File: config.mk
export PLATFORM = asap7
export DESIGN_NAME = reconfig_ctrl_16bit_flat
export DESIGN_NICKNAME = d
export VERILOG_FILES = /design/src/rtl/reconfig_ctrl_16bit_if.sv /design/src/rtl/reconfig_ctrl_16bit.sv /design/src/flat_wrapper.sv
export SDC_FILE = /design/constraint.sdc
export NUM_CORES = 1
export LEC_CHECK = 0
export ABC_AREA = 0
export BUFFER_PORTS_ARGS = -buffer_cell BUFx2_ASAP7_75t_R
export CELL_PAD_IN_SITES_DETAIL_PLACEMENT = 1
export CELL_PAD_IN_SITES_GLOBAL_PLACEMENT = 2
export CORE_AREA = 0.8 0.8 16.1 12.5
export CORNER = BC
export CTS_CLUSTER_SIZE = 30
export DETAILED_ROUTE_END_ITERATION = 10
export DIE_AREA = 0 0 16.9 13.3
export PLACE_DENSITY = 0.77
export SYNTH_ARGS = -nofsm -noshare
export SYNTH_HDL_FRONTEND = slang
export SYNTH_SLANG_ARGS = --single-unit
File: constraint.sdc
# times in ps, capacitances in fF
create_clock -name clk -period 460 [get_ports clk]
set_input_delay 92 -clock clk [delete_from_list [all_inputs] [get_ports clk]]
set_output_delay 92 -clock clk [all_outputs]
set_load 5 [all_outputs]
File: src/rtl/reconfig_ctrl_16bit_if.sv
// Bundle between the dual-rail datapath monitor and its sequencing controller.
// The master drives the rails and controls; the slave reports status.
interface reconfig_ctrl_16bit_if #(
    parameter int TRANS_W = 8
);
    logic               monitor_en;
    logic               clear;
    logic [15:0]        x0;
    logic [15:0]        y0;
    logic [15:0]        x1;
    logic [15:0]        y1;
    logic               logic_en;
    logic [15:0]        fault_map;
    logic [4:0]         fault_cnt;
    logic [TRANS_W-1:0] trans_cnt;
    logic               fatal;
    logic [2:0]         state;

    modport master (
        output monitor_en,
        output clear,
        output x0,
        output y0,
        output x1,
        output y1,
        input  logic_en,
        input  fault_map,
        input  fault_cnt,
        input  trans_cnt,
        input  fatal,
        input  state
    );

    modport slave (
        input  monitor_en,
        input  clear,
        input  x0,
        input  y0,
        input  x1,
        input  y1,
        output logic_en,
        output fault_map,
        output fault_cnt,
        output trans_cnt,
        output fatal,
        output state
    );
endinterface

File: src/rtl/reconfig_ctrl_16bit.sv
// Sequencing controller for the 16-bit dual-rail reconfiguration datapath:
// filters transient rail disagreements, confirms faults, escalates to fatal.
module reconfig_ctrl_16bit #(
    parameter int CONFIRM_CYCLES = 4,
    parameter int TRANS_W        = 8
) (
    input  logic                  clk,
    input  logic                  rst,
    reconfig_ctrl_16bit_if.slave  bus
);

    localparam logic [2:0] IDLE     = 3'd0;
    localparam logic [2:0] MONITOR  = 3'd1;
    localparam logic [2:0] CONFIRM  = 3'd2;
    localparam logic [2:0] RECONFIG = 3'd3;
    localparam logic [2:0] FAIL     = 3'd4;

    localparam logic [3:0] N = 4'(CONFIRM_CYCLES);
    localparam logic [TRANS_W-1:0] TRANS_ONE = {{(TRANS_W-1){1'b0}}, 1'b1};

    logic [2:0]         state_q;
    logic [2:0]         state_n;
    logic [3:0]         cnt_q;
    logic [3:0]         cnt_n;
    logic [3:0]         cnt_inc;
    logic [15:0]        cand_q;
    logic [15:0]        cand_n;
    logic [15:0]        map_q;
    logic [15:0]        map_n;
    logic [TRANS_W-1:0] trans_q;
    logic [TRANS_W-1:0] trans_n;
    logic               fatal_q;
    logic               fatal_n;

    logic [15:0] err;
    logic [15:0] unrec;
    logic        any_err;
    logic        any_unrec;
    logic [4:0]  pop;

    // A bit is suspect if either pair loses complementarity or the pairs
    // disagree; it is unrecoverable only when both pairs are broken.
    assign err = ~(bus.x0 ^ bus.y0) | ~(bus.x1 ^ bus.y1)
               | (bus.x0 ^ bus.x1) | (bus.y0 ^ bus.y1);
    assign unrec = ~(bus.x0 ^ bus.y0) & ~(bus.x1 ^ bus.y1);
    assign any_err   = |err;
    assign any_unrec = |unrec;
    assign cnt_inc   = cnt_q + 4'd1;

    always_comb begin
        state_n = state_q;
        cnt_n   = cnt_q;
        cand_n  = cand_q;
        map_n   = map_q;
        trans_n = trans_q;
        fatal_n = fatal_q;
        if (bus.clear) begin
            state_n = bus.monitor_en ? MONITOR : IDLE;
            cnt_n   = '0;
            cand_n  = '0;
            map_n   = '0;
            trans_n = '0;
            fatal_n = 1'b0;
        end else begin
            case (state_q)
                IDLE: begin
                    if (bus.monitor_en) begin
                        state_n = MONITOR;
                    end
                end
                MONITOR: begin
                    if (any_err) begin
                        cand_n = err;
                        if (N == 4'd1) begin
                            // Single-sample confirm: record now, counter
                            // restarts for unrecoverable tracking.
                            map_n   = map_q | err;
                            cnt_n   = '0;
                            state_n = RECONFIG;
                        end else begin
                            cnt_n   = 4'd1;
                            state_n = CONFIRM;
                        end
                    end else if (!bus.monitor_en) begin
                        state_n = IDLE;
                    end
                end
                CONFIRM: begin
                    if (any_err) begin
                        cand_n = cand_q | err;
                        if (cnt_inc == N) begin
                            map_n   = map_q | cand_q | err;
                            cnt_n   = '0;
                            state_n = RECONFIG;
                        end else begin
                            cnt_n = cnt_inc;
                        end
                    end else begin
                        if (trans_q != '1) begin
                            trans_n = trans_q + TRANS_ONE;
                        end
                        cand_n  = '0;
                        cnt_n   = '0;
                        state_n = MONITOR;
                    end
                end
                RECONFIG: begin
                    map_n = map_q | err;
                    if (any_unrec) begin
                        if (cnt_inc == N) begin
                            fatal_n = 1'b1;
                            state_n = FAIL;
                        end
                        cnt_n = cnt_inc;
                    end else begin
                        cnt_n = '0;
                    end
                end
                FAIL: begin
                    map_n   = map_q | err;
                    fatal_n = 1'b1;
                end
                default: begin
                    state_n = IDLE;
                end
            endcase
        end
    end

    always_ff @(posedge clk) begin
        if (rst) begin
            state_q <= IDLE;
            cnt_q   <= '0;
            cand_q  <= '0;
            map_q   <= '0;
            trans_q <= '0;
            fatal_q <= 1'b0;
        end else begin
            state_q <= state_n;
            cnt_q   <= cnt_n;
            cand_q  <= cand_n;
            map_q   <= map_n;
            trans_q <= trans_n;
            fatal_q <= fatal_n;
        end
    end

    always_comb begin
        pop = '0;
        for (int i = 0; i < 16; i++) begin
            pop = pop + {4'd0, map_q[i]};
        end
    end

    assign bus.logic_en  = (state_q == RECONFIG) || (state_q == FAIL);
    assign bus.fault_map = map_q;
    assign bus.fault_cnt = pop;
    assign bus.trans_cnt = trans_q;
    assign bus.fatal     = fatal_q;
    assign bus.state     = state_q;

endmodule

File: src/flat_wrapper.sv
// flat-port wrapper written by rule: the top's interface ports become plain ports
module reconfig_ctrl_16bit_flat 
#(
    parameter int CONFIRM_CYCLES = 4,
    parameter int TRANS_W        = 8
)
  (clk, rst, bus_monitor_en, bus_clear, bus_x0, bus_y0, bus_x1, bus_y1, bus_logic_en, bus_fault_map, bus_fault_cnt, bus_trans_cnt, bus_fatal, bus_state);
  reconfig_ctrl_16bit_if #(.TRANS_W(TRANS_W)) bus_i ();
  input  logic clk;
  input  logic rst;
  input wire logic [$bits(bus_i.monitor_en)-1:0] bus_monitor_en;
  input wire logic [$bits(bus_i.clear)-1:0] bus_clear;
  input wire logic [$bits(bus_i.x0)-1:0] bus_x0;
  input wire logic [$bits(bus_i.y0)-1:0] bus_y0;
  input wire logic [$bits(bus_i.x1)-1:0] bus_x1;
  input wire logic [$bits(bus_i.y1)-1:0] bus_y1;
  output wire logic [$bits(bus_i.logic_en)-1:0] bus_logic_en;
  output wire logic [$bits(bus_i.fault_map)-1:0] bus_fault_map;
  output wire logic [$bits(bus_i.fault_cnt)-1:0] bus_fault_cnt;
  output wire logic [$bits(bus_i.trans_cnt)-1:0] bus_trans_cnt;
  output wire logic [$bits(bus_i.fatal)-1:0] bus_fatal;
  output wire logic [$bits(bus_i.state)-1:0] bus_state;
  assign bus_i.monitor_en = bus_monitor_en;
  assign bus_i.clear = bus_clear;
  assign bus_i.x0 = bus_x0;
  assign bus_i.y0 = bus_y0;
  assign bus_i.x1 = bus_x1;
  assign bus_i.y1 = bus_y1;
  assign bus_logic_en = bus_i.logic_en;
  assign bus_fault_map = bus_i.fault_map;
  assign bus_fault_cnt = bus_i.fault_cnt;
  assign bus_trans_cnt = bus_i.trans_cnt;
  assign bus_fatal = bus_i.fatal;
  assign bus_state = bus_i.state;
  reconfig_ctrl_16bit #(.CONFIRM_CYCLES(CONFIRM_CYCLES), .TRANS_W(TRANS_W)) u_core (.clk(clk), .rst(rst), .bus(bus_i));
endmodule
==> results_dict.tcl, run 1 <==
set metrics [dict create \
    start_util 0.291 \
    critPathKind "register to output port" \
    rsz0062_at_grt "true" \
    nNetsFinal 624 \
    hp-class "register to register" \
    row_count 43 \
    pre_cts_slack_ps -43.3 \
    grt.total_usage 0.0643 \
    setup_viol 5 \
    path_clk_slew_ps 23 \
    drt-initial-drc-count 75 \
    slew_violations 0 \
    drt_pass1_iterations 2 \
    root_buffer "BUFx4" \
    clk_path_buf_depth 2 \
    crit_path_end_kind "output port" \
    cap_violations 0 \
    clock_sinks 48 \
    period_minus_slack_ps 549 \
    routed_wl_um 1160 \
    ys_seq_area_frac 0.271 \
    yosysWarnings 1 \
    synthesis.nets 518 \
    setup_ws_ps -88.8 \
    slew_headroom 0.554 \
    clkLatencyLatePin_ps 45 \
    antenna_left 0 \
    syn_to_final_growth_pct 20.5 \
    cp.required_ps 368 \
    tritoncts "built" \
    ys_seq_elements 48 \
    finalInstanceArea_um2 62.3 \
    vias 4005 \
    violations "negative setup slack" \
    ir_worst_vdd_uv 2050 \
    fin_skew_ps 3.16 \
    place_area_um2 61.1 \
    synth_cell_types 32 \
    fp.dieH_um 13.3 \
    netlist_instances 440 \
    drive_gt1_frac 0.397 \
    ioPinCount 102 \
    status "finished, violations left" \
    cts_buffers 5 \
    final_util 0.351 \
    whs_ps 35.7 \
    first_global_vias 4030 \
    dp_hpwl_um 1010 \
    drcViolationCount 0 \
    h-tree-depth 2 \
    fmax_mhz 1820 \
    power_density_nw_per_um2 5730 \
    dieWidth_um 16.9 \
    worst_pin_slew_ps 143 \
    leakagePower_nw 38.7 \
    synth_area_per_cell_um2 0.118 \
    gp_congestion 0.534 \
    synth_area_um2 51.7 \
    worst_setup_path_start_kind "register" \
    p_total_mw 0.357 \
    n_antenna_cell 0 \
    critPathArrivalTime_ps 457 \
    grt_max_degree 21 \
    dieArea_um2 225 \
    design.core.area_um2 177 \
    wl_per_cell_um 1.84 \
    fin_crit_sh 1.19 \
    grt_pass1_wl_um 1900 \
    io_buffers 101 \
    grt_overflow 0 \
    via_per_inst 6.33 \
    finalHoldViolations 0 \
    cp_max_fo 2 \
]
## worst max-delay path, cell delays in order (launching register included)
cell,delay (ps)
DFFHQNx1,43
XNOR2x2,29
FAx1,31
INVx1,13
FAx1,31
INVx1,13
FAx1,37
INVx1,14
FAx1,45
INVx1,14
FAx1,24
FAx1,29
XNOR2x2,30
XNOR2x2,21
XNOR2x2,25
BUFx6f,14
## report_power, final
group          switching [mW]  internal [mW]
registers             0.00498          0.163
clock network          0.0571         0.0312
logic                  0.0487         0.0513
## synth_stat cells, drive strengths merged
library cell	n	area, um^2
AOI22	6	0.875
XNOR2	38	6.09
NOR2	23	2.01
AND5	3	0.700
OR5	1	0.117
OA21	36	3.67
AND2	7	0.612
OAI21	9	1.05
AO32	2	0.233
AO21	9	0.787
AND4	1	0.102
INV	112	4.90
OR3	8	0.700
DFFHQN	48	14.0
BUF	12	1.14
AOI21	4	0.467
OA211	6	0.700
AOI211	2	0.350
NOR3	1	0.160
OAI22	15	2.19
MAJ	2	0.262
AND3	7	0.612
NAND2	26	2.39
OR2	4	0.350
FA	10	2.04
AO22	8	1.05
OR4	39	3.98
NAND3	1	0.160
## state kept, by name, summed over array words and instances, names as in the netlist
| name | count |
|---|---|
| u_core.bus.fault_map | 16 |
| u_core.cand_q | 16 |
| u_core.bus.trans_cnt | 8 |
| u_core.cnt_q | 4 |
| u_core.bus.state | 3 |
| u_core.bus.fatal | 1 |
## routing by layer
metal  track usage  vias up  wire length [um]
M5          0.0166        0                37
M6               0        0                 0
M4          0.0232       46               101
M3           0.113      195               479
M2           0.163     2128               545
M1               -     1636                 -
M7               0        -                 0
## cell type report
class	instances	area [um^2]
Clock buffer	5	0.510
Clock inverter	3	0.277
Fill cell	1152	115
Inverter	112	4.91
Multi-Input combinational cell	268	31.7
Sequential cell	48	14.0
Tap cell	86	2.51
Timing Repair Buffer	111	8.43
## placed cells by master, fill, tap and decap left out, drive strengths merged
cell type / n
NAND3: 1
AND3: 7
XNOR2: 38
NOR2: 23
OA211: 6
DFFHQN: 48
AOI22: 6
NAND2: 26
AO22: 8
AO32: 2
NOR3: 1
AOI21: 4
MAJ: 2
FA: 10
OAI21: 9
INV: 115
AOI211: 2
OR4: 39
BUF: 116
AND2: 7
AO21: 9
AND4: 1
OAI22: 15
OR2: 4
OA21: 36
AND5: 3
OR5: 1
OR3: 8
## kinds of logic (layout without fill, tap and decap cells)
kind of cell / after synthesis / after routing / synth area share
flops: 48 / 48 / 0.271
fa+ha+maj: 12 / 12 / 0.0446
buf+inv: 124 / 231 / 0.117
compound gates: 97 / 97 / 0.220
simple gates: 121 / 121 / 0.230
xor+xnor: 38 / 38 / 0.118
## through the flow
stage          std cells  setup TNS [ps]
2_1_floorplan        440           -25.7
3_3_place_gp         623           -34.8
3_5_place_dp         623           -45.7
4_1_cts              632            -232
5_1_grt              633            -326
6_report             633            -242
## path summary, 6_finish.rpt
| path | slack, ps | endpoint | cells past startpoint | from |
|---|---|---|---|---|
| worst max-delay path | -89 | bus_fault_cnt[2] | 15 | u_core.bus.fault_map[0] |
| worst min-delay path | 36 | u_core.cand_q[4] | 1 | u_core.cand_q[4] |
| worst max register to register | 174 | u_core.cand_q[9] | 6 | u_core.bus.state[2] |
| worst min register to register | 36 | u_core.cand_q[4] | 1 | u_core.cand_q[4] |
## timing repair
item	CTS	global route
gates cloned	0	0
hold buffers	0	0
setup buffers	2	2
setup endpoints to repair	5	5
pin swaps	1	2
resized for setup	9	1
No activity file was read; power rests on OpenSTA's default activity.
==> run 2, diff against run 1 <==
--- a/config.mk
+++ b/config.mk
@@ -7,14 +7,15 @@
 export LEC_CHECK = 0
 export ABC_AREA = 0
 export BUFFER_PORTS_ARGS = -buffer_cell BUFx2_ASAP7_75t_R
+export CAP_MARGIN = 10
 export CELL_PAD_IN_SITES_DETAIL_PLACEMENT = 1
 export CELL_PAD_IN_SITES_GLOBAL_PLACEMENT = 2
-export CORE_AREA = 0.8 0.8 16.1 12.5
+export CORE_AREA = 0.8 0.8 10.2 19.7
 export CORNER = BC
 export CTS_CLUSTER_SIZE = 30
 export DETAILED_ROUTE_END_ITERATION = 10
-export DIE_AREA = 0 0 16.9 13.3
-export PLACE_DENSITY = 0.77
+export DIE_AREA = 0 0 11 20.5
+export PLACE_DENSITY_LB_ADDON = 0.12
 export SYNTH_ARGS = -nofsm -noshare
 export SYNTH_HDL_FRONTEND = slang
 export SYNTH_SLANG_ARGS = --single-unit
==> run 2 against run 1 <==
  * The run still ends with negative setup slack unresolved
  * Global-route usage rose by 0.60 points
  * Die area increased by 0.32%
  * Routed wire length increased by 10%
==> results_dict.tcl, run 2 (synthesized netlist as in run 1, its figures left out) <==
set metrics [dict create \
    final_common_cell "INVx1" \
    wl_m4_um 42 \
    h-tree-depth 2 \
    slowest_stage "FAx1" \
    root_buffer "BUFx4" \
    cp_max_fo 2 \
    tritoncts "built" \
    final_cell_mix "INVx1, BUFx2, DFFHQNx1" \
    rsz0062_at_grt "true" \
    p_total_mw 0.359 \
    slew_headroom 0.554 \
    status "finished, violations left" \
    row_count 69 \
    fp.dieH_um 20.5 \
    nFillCells 1133 \
    setup_viol 5 \
    worst_pin_slew_ps 143 \
    slew_violations 0 \
    use_m4 0.0130 \
    grt.busiest_layer "M3" \
    dieWidth_um 11 \
    cts_buffers 5 \
    antenna_left 0 \
    wl_per_cell_um 1.86 \
    wl_m3_um 816 \
    cp.required_ps 368 \
    first_global_vias 4312 \
    path_clk_slew_ps 22 \
    use_m2 0.0972 \
    power_density_nw_per_um2 5610 \
    gp_congestion 0.533 \
    clk_path_buf_depth 2 \
    io_buffers 101 \
    finalInstanceArea_um2 64.0 \
    crit_family "adder cells" \
    path_buf_inv 5 \
    violations "negative setup slack" \
    clkLatencyLatePin_ps 45 \
    ioPinCount 102 \
    clock_sinks 48 \
    nNetsFinal 626 \
    routed_wl_um 1280 \
    crit_path_end_kind "output port" \
    drt_pass1_iterations 4 \
    final_util 0.368 \
    dp_hpwl_um 1150 \
    grt.total_usage 0.0703 \
    vias 3915 \
    syn_to_final_growth_pct 23.8 \
    grt_pass1_wl_um 1990 \
    hp-class "register to register" \
    leakagePower_nw 39.0 \
    seq_area_um2 14.0 \
    m2Wirelength_um 338 \
    period_minus_slack_ps 543 \
    cap_violations 0 \
    drive_gt1_frac 0.399 \
    drt-initial-drc-count 37 \
    grt_overflow 0 \
    fmax_mhz 1840 \
    cpMostUsedCell "FAx1" \
    grt_max_degree 21 \
    slowest_delay_ps 44 \
    dieArea_um2 226 \
    setup_ws_ps -82.9 \
    critPathArrivalTime_ps 451 \
    fin_crit_sh 1.18 \
    start_util 0.297 \
    fin_skew_ps 3.29 \
    critPathKind "register to output port" \
    drcViolationCount 0 \
    use_m3 0.193 \
    ir_worst_vdd_uv 1610 \
    n_antenna_cell 0 \
    worst_setup_path_start_kind "register" \
    finalHoldViolations 0 \
    worstPathCellList "XNOR2x2 -> FAx1 -> INVx1 -> FAx1 -> INVx1 -> FAx1 -> INVx1 -> FAx1 -> INVx1 -> FAx1 -> FAx1 -> XNOR2x2 -> XNOR2x2 -> XNOR2x2 -> BUFx6f" \
    place_area_um2 62.7 \
    design.core.area_um2 174 \
    multi_input_area_um2 31.7 \
    via_per_inst 5.70 \
]
[run 2: what timing repair did]
action / CTS / global route
hold buffers: 0 / 0
setup buffers: 3 / 1
pin swaps: 0 / 3
resized for setup: 10 / 0
hold endpoints to repair: 0 / 0
setup endpoints to repair: 5 / 5
[run 2: final timing paths]
path	start	to	slack [ps]	cells past startpoint
max	u_core.bus.fault_map[0]	bus_fault_cnt[2]	-83	15
min	u_core.cand_q[12]	u_core.cand_q[12]	36	1
max reg2reg	u_core.bus.state[2]	u_core.cand_q[13]	168	6
min reg2reg	u_core.cand_q[12]	u_core.cand_q[12]	36	1
[run 2: report_power, final]
part / leakage (nW) / switching, mW / total, mW / internal [mW]
Sequential: 7.89 / 0.00488 / 0.168 / 0.163
Clock: 0.593 / 0.0589 / 0.0902 / 0.0312
Combinational: 30.6 / 0.0491 / 0.100 / 0.0513
Total: 39.0 / 0.113 / 0.359 / 0.246
[run 2: worst reg2reg max path: stages (launching register included)]
cell	delay, ps
DFFHQNx1	58
INVx1	28
OR3x1	63
AO21x1	37
NAND2x1	14
OAI21x1	51
OAI22x1	30
[run 2: layer usage]
layer	vias to the layer above	part of all wire
M7	-	0
M6	0	0
M5	0	0.064
M4	65	0.033
M3	133	0.64
M2	2077	0.26
M1	1640	-
[run 2: metrics by stage]
| step | instances | worst slack [ps] | TNS, ps | hold slack (ps) |
|---|---|---|---|---|
| after floorplan | 440 | -25.7 | -25.7 | 34.1 |
| after global placement | 676 | -37.6 | -37.6 | 34.9 |
| after detailed placement | 676 | -40.6 | -42.3 | 35.2 |
| after CTS | 687 | -87.2 | -232 | 35.5 |
| after global routing | 687 | -102 | -309 | 36.7 |
| final | 687 | -82.9 | -213 | 35.5 |
[run 2: cell type report]
cell class              count  share of cell area
multi-input cells         268               0.495
flip-flops and latches     48               0.219
repair buffers            113               0.134
inverters                 112              0.0768
well taps                 138              0.0629
clock buffers               5             0.00797
clock inverters             3             0.00433
==> run 3, diff against run 2 <==
--- a/config.mk
+++ b/config.mk
@@ -5,16 +5,16 @@
 export SDC_FILE = /design/constraint.sdc
 export NUM_CORES = 1
 export LEC_CHECK = 0
-export ABC_AREA = 0
+export ABC_AREA = 1
 export BUFFER_PORTS_ARGS = -buffer_cell BUFx2_ASAP7_75t_R
 export CAP_MARGIN = 10
 export CELL_PAD_IN_SITES_DETAIL_PLACEMENT = 1
 export CELL_PAD_IN_SITES_GLOBAL_PLACEMENT = 2
-export CORE_AREA = 0.8 0.8 10.2 19.7
+export CORE_AREA = 0.8 0.8 11.1 21.5
 export CORNER = BC
 export CTS_CLUSTER_SIZE = 30
 export DETAILED_ROUTE_END_ITERATION = 10
-export DIE_AREA = 0 0 11 20.5
+export DIE_AREA = 0 0 11.9 22.3
 export PLACE_DENSITY_LB_ADDON = 0.12
 export SYNTH_ARGS = -nofsm -noshare
 export SYNTH_HDL_FRONTEND = slang
==> run 3 against run 2 <==
  * The run still ends with negative setup slack unresolved
  * Flip-flop and latch count unchanged
  * Power up 19%
  * Area after synthesis up 24%
  * Worst hold slack better by 0.94 ps
  * Non-clock buffer count down 6
  * Final cell count up 27%
  * Critical path type unchanged
  * Largest power group unchanged
  * Highest routed layer unchanged
==> results_dict.tcl, run 3 <==
set metrics [dict create \
    status "finished, violations left" \
    violations "negative setup slack" \
    final_common_cell "INVx1" \
    syn_to_final_growth_pct 19.9 \
    vias 4568 \
    dieWidth_um 11.9 \
    synth_cell_types 27 \
    dieArea_um2 265 \
    first_global_vias 4884 \
    rsz0062_at_grt "true" \
    period_minus_slack_ps 509 \
    combPwrFrac 0.312 \
    place_inst 861 \
    crit_path_end_kind "output port" \
    path_clk_slew_ps 22 \
    ir_worst_vdd_uv 2670 \
    hp-class "register to register" \
    ioPinCount 102 \
    drt-initial-drc-count 54 \
    grt_overflow 0 \
    wl_per_cell_um 1.59 \
    root_buffer "BUFx4" \
    critPathKind "register to output port" \
    final_cell_mix "INVx1, NOR2x1, BUFx2" \
    ys_seq_area_frac 0.218 \
    start_util 0.305 \
    yosysMostFrequentCell "INVx1" \
    worst_pin_slew_ps 94.9 \
    critical_path.startpoint "u_core.bus.fault_map[1]" \
    power_density_nw_per_um2 5540 \
    fmax_mhz 1970 \
    nNetsFinal 795 \
    fin_skew_ps 3.31 \
    leakagePower_nw 49.7 \
    setup_viol 5 \
    yosysWarnings 1 \
    synth_area_leaders "DFFHQNx1, NOR2x1, NAND2x1" \
    ys_seq_elements 48 \
    switching_share 0.314 \
    gp_congestion 0.534 \
    clk_path_buf_depth 2 \
    cp.required_ps 368 \
    cp_max_fo 2 \
    cts_buffers 5 \
    design.core.area_um2 211 \
    fp.dieH_um 22.3 \
    synth_area_per_cell_um2 0.105 \
    holdCritStartpoint "u_core.bus.trans_cnt[5]" \
    cap_violations 0 \
    dp_hpwl_um 1230 \
    grt_max_degree 40 \
    synthesis.nets 692 \
    final_cells 870 \
    whs_ps 36.5 \
    h-tree-depth 2 \
    grt_pass1_wl_um 2240 \
    reg2reg_from "u_core.bus.state[1]" \
    clkLatencyLatePin_ps 45 \
    via_per_inst 5.25 \
    setup_ws_ps -48.8 \
    intPower_mw 0.293 \
    worst_setup_path_start_kind "register" \
    slew_headroom 0.703 \
    pwr-share-clk 0.299 \
    netlist_instances 614 \
    synth_area_um2 64.3 \
    cts_hold_buf 0 \
    clock_sinks 48 \
    fin_crit_sh 1.11 \
    antenna_left 0 \
    drcViolationCount 0 \
    tns_ps -167 \
    yosysTopAreaCellShare 0.218 \
    drive_gt1_frac 0.326 \
    yosysTopAreaCell "DFFHQNx1" \
    row_count 76 \
    netlist_top_cells_count "INVx1, NOR2x1, NAND2x1, DFFHQNx1, AND2x2" \
    tritoncts "built" \
    slew_violations 0 \
    routed_wl_um 1380 \
    io_buffers 101 \
    synthFlopType "DFFHQNx1" \
    drt_pass1_iterations 2 \
    grt.total_usage 0.0665 \
    n_antenna_cell 0 \
    finalHoldViolations 0 \
    critPathArrivalTime_ps 417 \
    synthArstFlopShare 0 \
    seq_power_share 0.389 \
    power.switching_mw 0.134 \
]
==> run 3: kinds of logic (layout without fill, tap and decap cells) <==
family / after synthesis / count (layout) / share of synthesized area
xor gates and xnor gates: 24 / 24 / 0.0599
buffers and inverters: 147 / 251 / 0.109
and+or+nand+nor: 296 / 296 / 0.435
adders and majority gates: 12 / 12 / 0.0358
DFF: 48 / 48 / 0.218
AOI/OAI and AO/OA: 87 / 87 / 0.142
==> run 3: critical path, stage by stage, from the launching register on <==
cell and delay [ps]:
DFFHQNx1 43, XNOR2x2 30, FAx1 31, INVx1 14
FAx1 31, INVx1 14, FAx1 37, INVx1 12
FAx1 38, INVx1 13, FAx1 23, MAJx2 27
MAJx2 19, XOR2x2 25, BUFx6f 14
==> run 3: metal layers <==
layer / wire length (um) / global-route usage / up-vias
M7: 0 / 0 / -
M6: 0 / 0 / 0
M5: 40 / 0.0201 / 0
M4: 68 / 0.0175 / 45
M3: 758 / 0.153 / 138
M2: 512 / 0.127 / 2370
M1: - / - / 2015
==> run 3: final cells by class <==
cell class / count / area (um^2)
Clock inverter: 1 / 0.0729
Sequential cell: 48 / 14.0
Clock buffer: 7 / 1.18
Timing Repair Buffer: 107 / 8.08
Multi-Input combinational cell: 419 / 43.3
Inverter: 136 / 6.01
Fill cell: 1457 / 133
Tap cell: 152 / 4.43
==> run 3: final timing paths <==
kind                                   to  cells past startpoint  slack [ps]
setup / recovery         bus_fault_cnt[3]                     14         -49
hold / removal    u_core.bus.trans_cnt[5]                      1          36
setup reg to reg  u_core.bus.fault_map[9]                      9         178
hold reg to reg   u_core.bus.trans_cnt[5]                      1          36
==> run 3: timing repair <==
| item | CTS | global route |
|---|---|---|
| gates resized for setup | 9 | 0 |
| gates cloned | 0 | 0 |
| endpoints found under the setup margin | 5 | 5 |
| pin swaps | 9 | 2 |
| setup buffers | 1 | 0 |
==> run 3: power by group through the flow <==
| stage | clock network, mW | registers (mW) | logic (mW) |
|---|---|---|---|
| finish | 0.128 | 0.166 | 0.133 |
| global route | 0.134 | 0.167 | 0.141 |
| CTS | 0.130 | 0.166 | 0.136 |
| detailed placement | 0 | 0.173 | 0.135 |
| global placement | 0 | 0.173 | 0.134 |
| floorplan | 0 | 0.172 | 0.105 |
==> run 3: per-stage QoR <==
stage	worst slack [ps]	total power, mW	instance area, um^2	utilization
after detailed placement	-11.0	0.308	75.5	0.359
after CTS	-54.4	0.432	77.0	0.366
final	-48.8	0.427	77.0	0.366
after global routing	-68.8	0.442	77.0	0.366
after floorplan	5.77	0.278	64.3	-
after global placement	-9.18	0.307	75.5	0.359
